### config.mk
export PLATFORM = ihp-sg13g2
export DESIGN_NAME = alu_multicycle
export DESIGN_NICKNAME = d
export VERILOG_FILES = /design/src/rtl/alu_multicycle.sv
export SDC_FILE = /design/constraint.sdc
export NUM_CORES = 2
export LEC_CHECK = 0
export BUFFER_PORTS_ARGS = -buffer_cell sg13g2_buf_2
export CAP_MARGIN = 15
export CORE_UTILIZATION = 55
export CTS_CLUSTER_DIAMETER = 100
export DETAILED_ROUTE_END_ITERATION = 10
export PLACE_DENSITY = 0.76
export SETUP_SLACK_MARGIN = 0.05
export SYNTH_ARGS = -nofsm -noshare
export SYNTH_HDL_FRONTEND = slang
export SYNTH_SLANG_ARGS = --single-unit
### constraint.sdc
create_clock -name clk -period 3.1 [get_ports clk]
set_clock_uncertainty 0.05 [all_clocks]
set_input_delay 0 -clock clk [delete_from_list [all_inputs] [get_ports clk]]
set_output_delay 0 -clock clk [all_outputs]
set_load 0.005 [all_outputs]
### src/rtl/alu_multicycle.sv
// Multi-cycle ALU: single-cycle logic/shift/add ops, radix-2 Booth multiply and
// restoring signed divide iterating one bit per clock, with registered result and handshake.
module alu_multicycle #(
    parameter int unsigned WORD_SIZE = 32
) (
    input  logic                     clk,
    input  logic                     clr_n,
    input  logic                     start,
    input  logic [4:0]               opcode,
    input  logic [WORD_SIZE-1:0]     a,
    input  logic [WORD_SIZE-1:0]     b,
    output logic                     busy,
    output logic                     done,
    output logic [2*WORD_SIZE-1:0]   c,
    output logic                     div_by_zero
);

    localparam int unsigned W  = WORD_SIZE;
    localparam int unsigned LW = $clog2(WORD_SIZE);

    localparam logic [4:0] OP_ADD  = 5'b00001;
    localparam logic [4:0] OP_SUB  = 5'b00010;
    localparam logic [4:0] OP_MUL  = 5'b00011;
    localparam logic [4:0] OP_DIV  = 5'b00100;
    localparam logic [4:0] OP_SHR  = 5'b00101;
    localparam logic [4:0] OP_SHL  = 5'b00110;
    localparam logic [4:0] OP_SHRA = 5'b00111;
    localparam logic [4:0] OP_ROR  = 5'b01000;
    localparam logic [4:0] OP_ROL  = 5'b01001;
    localparam logic [4:0] OP_AND  = 5'b01010;
    localparam logic [4:0] OP_OR   = 5'b01011;
    localparam logic [4:0] OP_NEG  = 5'b01100;
    localparam logic [4:0] OP_XOR  = 5'b01101;
    localparam logic [4:0] OP_NOR  = 5'b01110;
    localparam logic [4:0] OP_NOT  = 5'b01111;

    typedef enum logic [1:0] {
        S_IDLE = 2'd0,
        S_MUL  = 2'd1,
        S_DIV  = 2'd2
    } state_t;

    state_t         state_q, state_d;
    logic [LW-1:0]  cnt_q, cnt_d;
    logic [W:0]     mcand_q, mcand_d;
    logic [W:0]     acc_q, acc_d;
    logic [W-1:0]   mq_q, mq_d;
    logic           qm1_q, qm1_d;
    logic [W-1:0]   dvs_q, dvs_d;
    logic [W-1:0]   rem_q, rem_d;
    logic [W-1:0]   quo_q, quo_d;
    logic           neg_quo_q, neg_quo_d;
    logic           neg_rem_q, neg_rem_d;
    logic           busy_d, done_d, dbz_d;
    logic [2*W-1:0] c_d;

    // Single-cycle operation result (LO half); HI is always zero for these
    logic [LW-1:0] shamt;
    logic [LW-1:0] rol_amt;
    logic [W-1:0]  alu_lo;

    assign shamt   = b[LW-1:0];
    assign rol_amt = LW'(0) - shamt;

    always_comb begin
        alu_lo = '0;
        case (opcode)
            OP_ADD:  alu_lo = a + b;
            OP_SUB:  alu_lo = a - b;
            OP_SHR:  alu_lo = a >> shamt;
            OP_SHL:  alu_lo = a << shamt;
            OP_SHRA: alu_lo = $signed(a) >>> shamt;
            OP_ROR:  alu_lo = W'({a, a} >> shamt);
            OP_ROL:  alu_lo = W'({a, a} >> rol_amt);
            OP_AND:  alu_lo = a & b;
            OP_OR:   alu_lo = a | b;
            OP_NEG:  alu_lo = W'(0) - a;
            OP_XOR:  alu_lo = a ^ b;
            OP_NOR:  alu_lo = ~(a | b);
            OP_NOT:  alu_lo = ~a;
            default: alu_lo = '0;
        endcase
    end

    // Booth step: add/subtract multiplicand, then arithmetic shift of {acc, mq, qm1}
    logic [W:0]   booth_sum;
    logic [W:0]   booth_acc;
    logic [W-1:0] booth_mq;

    always_comb begin
        booth_sum = acc_q;
        case ({mq_q[0], qm1_q})
            2'b01:   booth_sum = acc_q + mcand_q;
            2'b10:   booth_sum = acc_q - mcand_q;
            default: booth_sum = acc_q;
        endcase
    end

    assign booth_acc = {booth_sum[W], booth_sum[W:1]};
    assign booth_mq  = {booth_sum[0], mq_q[W-1:1]};

    // Restoring divide step on magnitudes; remainder always stays below the divisor
    logic [W:0]   div_shift;
    logic         div_fit;
    logic [W-1:0] div_rem;
    logic [W-1:0] div_quo;
    logic [W-1:0] quo_fix;
    logic [W-1:0] rem_fix;

    assign div_shift = {rem_q, quo_q[W-1]};
    assign div_fit   = (div_shift >= {1'b0, dvs_q});
    assign div_rem   = div_fit ? (div_shift[W-1:0] - dvs_q) : div_shift[W-1:0];
    assign div_quo   = {quo_q[W-2:0], div_fit};
    assign quo_fix   = neg_quo_q ? (W'(0) - div_quo) : div_quo;
    assign rem_fix   = neg_rem_q ? (W'(0) - div_rem) : div_rem;

    logic [W-1:0] a_mag;
    logic [W-1:0] b_mag;

    assign a_mag = a[W-1] ? (W'(0) - a) : a;
    assign b_mag = b[W-1] ? (W'(0) - b) : b;

    // State and datapath register
    always_ff @(posedge clk or negedge clr_n) begin
        if (!clr_n) begin
            state_q     <= S_IDLE;
            cnt_q       <= '0;
            mcand_q     <= '0;
            acc_q       <= '0;
            mq_q        <= '0;
            qm1_q       <= 1'b0;
            dvs_q       <= '0;
            rem_q       <= '0;
            quo_q       <= '0;
            neg_quo_q   <= 1'b0;
            neg_rem_q   <= 1'b0;
            busy        <= 1'b0;
            done        <= 1'b0;
            c           <= '0;
            div_by_zero <= 1'b0;
        end else begin
            state_q     <= state_d;
            cnt_q       <= cnt_d;
            mcand_q     <= mcand_d;
            acc_q       <= acc_d;
            mq_q        <= mq_d;
            qm1_q       <= qm1_d;
            dvs_q       <= dvs_d;
            rem_q       <= rem_d;
            quo_q       <= quo_d;
            neg_quo_q   <= neg_quo_d;
            neg_rem_q   <= neg_rem_d;
            busy        <= busy_d;
            done        <= done_d;
            c           <= c_d;
            div_by_zero <= dbz_d;
        end
    end

    // Next-state and next-output logic
    always_comb begin
        state_d   = state_q;
        cnt_d     = cnt_q;
        mcand_d   = mcand_q;
        acc_d     = acc_q;
        mq_d      = mq_q;
        qm1_d     = qm1_q;
        dvs_d     = dvs_q;
        rem_d     = rem_q;
        quo_d     = quo_q;
        neg_quo_d = neg_quo_q;
        neg_rem_d = neg_rem_q;
        busy_d    = 1'b0;
        done_d    = 1'b0;
        c_d       = c;
        dbz_d     = div_by_zero;

        case (state_q)
            S_IDLE: begin
                if (start) begin
                    dbz_d = 1'b0;
                    case (opcode)
                        OP_MUL: begin
                            state_d = S_MUL;
                            cnt_d   = LW'(W - 1);
                            mcand_d = {a[W-1], a};
                            acc_d   = '0;
                            mq_d    = b;
                            qm1_d   = 1'b0;
                        end
                        OP_DIV: begin
                            if (b == '0) begin
                                c_d    = '0;
                                dbz_d  = 1'b1;
                                done_d = 1'b1;
                            end else begin
                                state_d   = S_DIV;
                                cnt_d     = LW'(W - 1);
                                dvs_d     = b_mag;
                                rem_d     = '0;
                                quo_d     = a_mag;
                                neg_quo_d = a[W-1] ^ b[W-1];
                                neg_rem_d = a[W-1];
                            end
                        end
                        default: begin
                            c_d    = {W'(0), alu_lo};
                            done_d = 1'b1;
                        end
                    endcase
                end
            end
            S_MUL: begin
                acc_d = booth_acc;
                mq_d  = booth_mq;
                qm1_d = mq_q[0];
                if (cnt_q == '0) begin
                    c_d     = {booth_acc[W-1:0], booth_mq};
                    done_d  = 1'b1;
                    state_d = S_IDLE;
                end else begin
                    cnt_d = cnt_q - LW'(1);
                end
            end
            S_DIV: begin
                rem_d = div_rem;
                quo_d = div_quo;
                if (cnt_q == '0) begin
                    c_d     = {rem_fix, quo_fix};
                    done_d  = 1'b1;
                    state_d = S_IDLE;
                end else begin
                    cnt_d = cnt_q - LW'(1);
                end
            end
            default: state_d = S_IDLE;
        endcase

        busy_d = (state_d != S_IDLE);
    end

endmodule

After elaboration in Yosys (flattened, before gate mapping):

Index checks and enable logic that the tools add are counted.
Widths: inputs -> output; s select.

* bits in registers: 270
* bits in read-only memories: 0
* memories: 0
* bits in latches: 0
* logic and storage cells: 131
* bits in writable memories: 0
* input port bits: 72
* output and inout bits: 67

* magnitude comparators: 1
* multiply operators: 0
* $add $sub $neg: 11
* shifts and indexed selects: 5
* bitwise operators: 7
* div/mod/pow operators: 0
* reduce and logical (&&, ||, !) cells: 16
* multiplexer cells: 46
* equality and inequality tests: 30

Operators by type and width (count)
* $mux 32: 13
* $pmux 32 s13: 1
* $mux 64: 4
* $pmux 32 s2: 3
* $pmux 64 s3: 1
* $pmux 33 s2: 2
* $pmux 64 s2: 1
* $shr 64x5->32: 2
* $sub 1x32->32 const A: 4
* $mux 33: 2
* $not 32->32: 2
* $sub 32x32->32: 2
* $eq 5x4->1 const B: 8
* $add 33x33->33: 1
* $ge 33x32->1: 1
* $sub 33x33->33: 1
* $add 32x32->32: 1
* $and 32x32->32: 1
* $logic_not 32->1: 1
* $or 32x32->32: 1
* $shl 32x5->32: 1
* $shr 32x5->32: 1
* $sshr 32x5->32: 1
* $xor 32x32->32: 1
* 27 further kinds: 60

Longest topological paths before layout:

* depth in word-level cells: 6
* gate-level depth with buffers: 29
* gate-level depth less buffers: 20

Worst setup path before layout:

Ideal clock, no wire load.

* path type: register to register
* start point: reg mcand_q[1]
* end point: reg c[62]
* required time: 2.928 ns
* arrival time: 3.164 ns
* setup slack: -0.236 ns
* cell stages (with the launch flop): 27
* period minus slack after synthesis: 3.336 ns
* buffers on the path: 6
* library setup time: 0.122 ns
* cells stage by stage: dfrbpq_1 buf_8 nor4_2 buf_8 and4_1 buf_8 buf_8 nand4_1 or4_1 buf_4 o21ai_1 xnor2_1 and2_1 buf_2 nor2_1 a22oi_1 nand4_1 o21ai_1 a221oi_1 o21ai_1 a21oi_2 xnor2_1 xnor2_1 a22oi_1 mux2_2 a21oi_2 a21oi_2

* cells in the longest elaborated chain, start to end: 4
* elaborated cells between the ends (all ways): 5
* classes of those cells: add/sub: 2; mux: 3

Ends and longest elaborated chain
* start, declared: line 45 `logic [W:0] mcand_q, mcand_d;`
* start signal, assigned: line 144 `mcand_q <= mcand_d;`
* $sub 33x33->33 or $add 33x33->33 (tied branches): line 94, 93
* $pmux 33 s2 (*): line 92 `case ({mq_q[0], qm1_q})`
* $mux 64 (*): line 217 `if (cnt_q == '0) begin`
* $pmux 64 s3 (*): line 178 `case (state_q)`
* end signal, assigned: line 139 `c <= '0;`
* end signal, assigned: line 155 `c <= c_d;`
* end, declared: line 14 `output logic [2*WORD_SIZE-1:0] c,`

Every way passes the cells marked *; elsewhere a longest branch is shown, timed or not. The select of a mux whose other input is x is not followed.
A chain may end at the register's enable or synchronous reset.

Worst setup path in the final report:

* start point: reg mcand_q[0]
* end point: reg c[62]

The elaborated chain is that of the path after synthesis.

==> summary.log <==
INFO  outcome        outcome=finished with violations
INFO  outcome        failed_checks=setup timing
INFO  drt            wl_metal4=26200µm
INFO  layout         finalNetCount=5147
INFO  timing         post-route-period-util=113%
INFO  clock_network  clock-sinks=269
INFO  timing         fin_ws=-0.416ns
INFO  timing         drv_slew=0
INFO  place          finalWeightedCongestion=0.741
INFO  die            core_region_area=98900µm²
INFO  layout         antennaDiodeCount=0
INFO  timing         finalCriticalPeriod=3.52ns
INFO  clock_network  cts_htree_levels=3
INFO  global_routing grt_antenna_before_repair=0
INFO  drt            dr.first_iter.drc_count=4053
INFO  power          power_leakage=2640nW
INFO  place          dp_hpwl=138000µm
INFO  die            floorplan.die.width=351µm
INFO  worst_setup_path worst-endpoint-required=3.20ns
INFO  clock_network  clock_path_buffers=3
INFO  layout         fillCellCount=5235
INFO  drt            drt-vias-per-instance=7.05
INFO  worst_setup_path critPathCaptureType=flop
INFO  min_path       hold_class=in2reg
INFO  global_routing groute.usage.overall=17.1%
INFO  clock_network  worstSkewPairLatency=0.28ns
INFO  layout         fin_area=62600µm²
INFO  worst_setup_path timing.setup.critical_path_class=reg2reg
INFO  clock_network  tritoncts=done
INFO  layout         drive_gt1_share=9.72%
INFO  clock_network  tritoncts.num_buffers=43
INFO  die            die-height=351µm
INFO  timing         drv_fanout=0
INFO  timing         achievable-frequency=284MHz
INFO  worst_setup_path worst_setup_path_start_kind=flop
INFO  drt            route.detailed.wl_per_inst=33.3µm
INFO  die            design.portCount=139
INFO  power          swShare=40.5%
INFO  timing         setup_violations=46
INFO  timing         hold_violations=0
INFO  synthesis      synthFlopType=dfrbpq_1
INFO  power          clock_power_share=13.8%
INFO  timing         timing.max_slew.rel_slack=72.9%
INFO  drt            route.final.wire_length=169000µm
INFO  worst_setup_path crit_path_frequent_cell=o21ai_1
INFO  clock_network  clockRootBuffer=buf_16
INFO  worst_setup_path cp_slowest_stage_delay=0.27ns
INFO  drt            detailed_routing_iteration_count_for_the_pre_antenna_repair_pass=8
INFO  die            floorplan.initialDensity=55.5%
INFO  layout         final-instance-count-excl-fill=5082
INFO  timing         rsz0062_at_grt=true
INFO  synthesis      netlist-cell-type-count=38
INFO  die            rows=83
INFO  synthesis      synthesis.yosys.warnings=1
INFO  place          port_buffers=138
INFO  layout         multi_input_gate_area=36600µm²
INFO  global_routing grt_start_max_net_pins=9
INFO  timing         worst-slew-pin-transition=0.680ns
INFO  timing         setup_tns=-10.32ns
INFO  die            nWellTaps=0
INFO  power          p_seq_share=31.8%
INFO  global_routing grt_first_pass_wirelength=243000µm
INFO  layout         ff_latch_area=13200µm²
INFO  worst_setup_path crit_chain=nor4_2 -> and4_1 -> buf_8 -> nand4_1 -> buf_2 -> a21o_1 -> a22oi_1 -> o21ai_1 -> a221oi_1 -> and3_1 -> o21ai_1 -> a221oi_1 -> o21ai_1 -> a221oi_1 -> o21ai_1 -> a21oi_2 -> xnor2_1 -> xnor2_1 -> a22oi_1 -> mux2_2 -> a21oi_2 -> a21oi_2
INFO  drt            ant_nets=0
INFO  power          power_per_cell_area=395nW/µm²
INFO  timing         worst_hold_slack=0.0432ns
INFO  power          combinationalPowerShare=54.4%
INFO  worst_setup_path path_max_fanout=6
INFO  global_routing grt_overflow_total=0
INFO  synthesis      synth_sequential_area_ratio=24.0%
INFO  die            die_area=123000µm²
INFO  place          placedCellCount=4861
INFO  power          power.net_switching=10.0mW
INFO  place          place_worst_setup_slack=-0.341ns
INFO  flow_run       drv.max_cap_violation_count=0
INFO  place          dpl-instance-area=58200µm²
INFO  drt            route.metal3.wl=72300µm
INFO  drt            sum_of_routed_wire_segments_on_metal2=68700µm
INFO  power          power.ir.vdd_worst=9.07mV
INFO  layout         areaGrowthSynthToFinish=14.0%
INFO  synthesis      synth.avg_cell_area=12.4µm²
INFO  worst_setup_path cp_slowest_cell=a221oi_1
INFO  synthesis      syn_area=54900µm²
INFO  synthesis      syn_inst=4440
INFO  drt            drc=0
INFO  clock_network  clkSlewWorstSetupHoldPaths=0.03ns
INFO  synthesis      syn-num-nets=4512
INFO  global_routing number_of_global_route_vias_before_repair=32500
INFO  synthesis      synth.ff_latch_count=269
INFO  power          intPower=14.7mW
INFO  drt            via_count=35800
INFO  worst_setup_path data_arrival_time_at_the_worst_slack_endpoint=3.62ns
## cells in the final DEF, fill, tap and decap left out, types with 27 or more instances in the layout
master	count
buf_8	27
nand2_1	508
nor2_2	35
buf_2	241
a21oi_1	340
buf_16	50
dfrbpq_1	267
mux2_1	237
nand3_1	99
buf_1	897
nor2b_1	67
a221oi_1	91
and2_1	47
xor2_1	102
a21o_1	87
nor4_1	30
a21oi_2	56
o21ai_1	469
nor3_1	84
a22oi_1	154
xnor2_1	286
or2_1	43
nand4_1	31
nand2b_1	76
inv_1	142
nor2_1	414
## worst max-delay path, delay by kind of cell (launching register included)
family	cells	cell delay [ns]
XOR/XNOR	2	0.22
buffers and inverters	2	0.23
flip-flops	1	0.19
multiplexers	1	0.22
AND/OR/NAND/NOR	4	0.76
AO/OA/AOI/OAI	13	1.72
## cells by family (layout without fill, tap and decap cells)
kind of cell | Yosys count | after routing | synth area share (%)
buffers and inverters | 744 | 1386 | 10.4
xor gates and xnor gates | 388 | 388 | 10.3
AOI/OAI and AO/OA | 1199 | 1199 | 21.9
DFF | 269 | 269 | 24.0
and+or+nand+nor | 1583 | 1583 | 24.2
muxes | 257 | 257 | 9.18
## layout make-up
type	count	area share [%]
clock inverters	3	0.0261
clock buffers	49	3.55
inverters	140	1.22
repair buffers	1194	15.7
flip-flops and latches	269	21.0
multi-input cells	3427	58.5
## stage by stage
stage	utilization, %	total power, mW
global route	63.3	26.1
detailed placement	58.9	19.8
global placement	58.9	19.6
floorplan	-	15.9
CTS	62.3	23.8
finish	63.3	24.8
## power groups by stage
stage	combinational, mW	sequential (mW)	clock, mW
after floorplan	8.76	7.10	0
after global placement	11.8	7.81	0
after detailed placement	12.0	7.84	0
after CTS	12.6	7.83	3.41
after global routing	14.5	8.00	3.53
final	13.5	7.88	3.42
## per-layer routing
metal / up-vias / share of wire, % / global-route usage, %
Metal4: 225 / 15 / 4.74
Metal5: - / 1.2 / 0.307
Metal1: 16600 / - / -
Metal3: 2715 / 43 / 26.5
Metal2: 16300 / 41 / 38.4
## timing repair
item                                    4_1_cts  5_1_grt
hold buffers                                 11        0
gates cloned                                  0        0
setup buffers                               112       75
endpoints found under the setup margin       35       85
gates resized for setup                      49      113
pin swaps                                    70      144
hold endpoints to repair                     15        0
## registers in the layout, summed over array words and instances (netlist names)
signal       count
mq_q            32
acc_q           32
dvs_q           32
done             1
mcand_q         32
busy             1
neg_rem_q        1
quo_q           32
rem_q           32
div_by_zero      1
c               64
qm1_q            1
cnt_q            5
neg_quo_q        1
state_q          2
## synthesized netlist by cell type (69+ instances only)
cell type,n,area [µm²]
nor2b_1,69,626
a21oi_1,386,3500
dfrbpq_1,269,13200
nand2b_1,78,708
a22oi_1,154,1670
nor3_1,93,844
xor2_1,102,1480
inv_1,140,762
a21o_1,89,1130
buf_2,77,699
buf_1,475,3450
mux2_1,237,4300
xnor2_1,286,4150
nor2_1,447,3240
nand3_1,99,898
nand2_1,522,3790
a221oi_1,91,1320
o21ai_1,469,4250
## final timing paths
kind	start	endpoint	slack (ns)	cells after the start
worst max-delay path	mcand_q[0]	c[62]	-0.42	22
worst max register to register	mcand_q[0]	c[62]	-0.42	22
worst min register to register	c[26]	c[26]	0.23	2
worst min-delay path	b[12]	dvs_q[12]	0.04	4
max in group asynchronous	clr_n	quo_q[16]	1.64	6
min in group asynchronous	clr_n	acc_q[12]	0.29	2
Note: power is estimated with default switching activity, not from simulation.
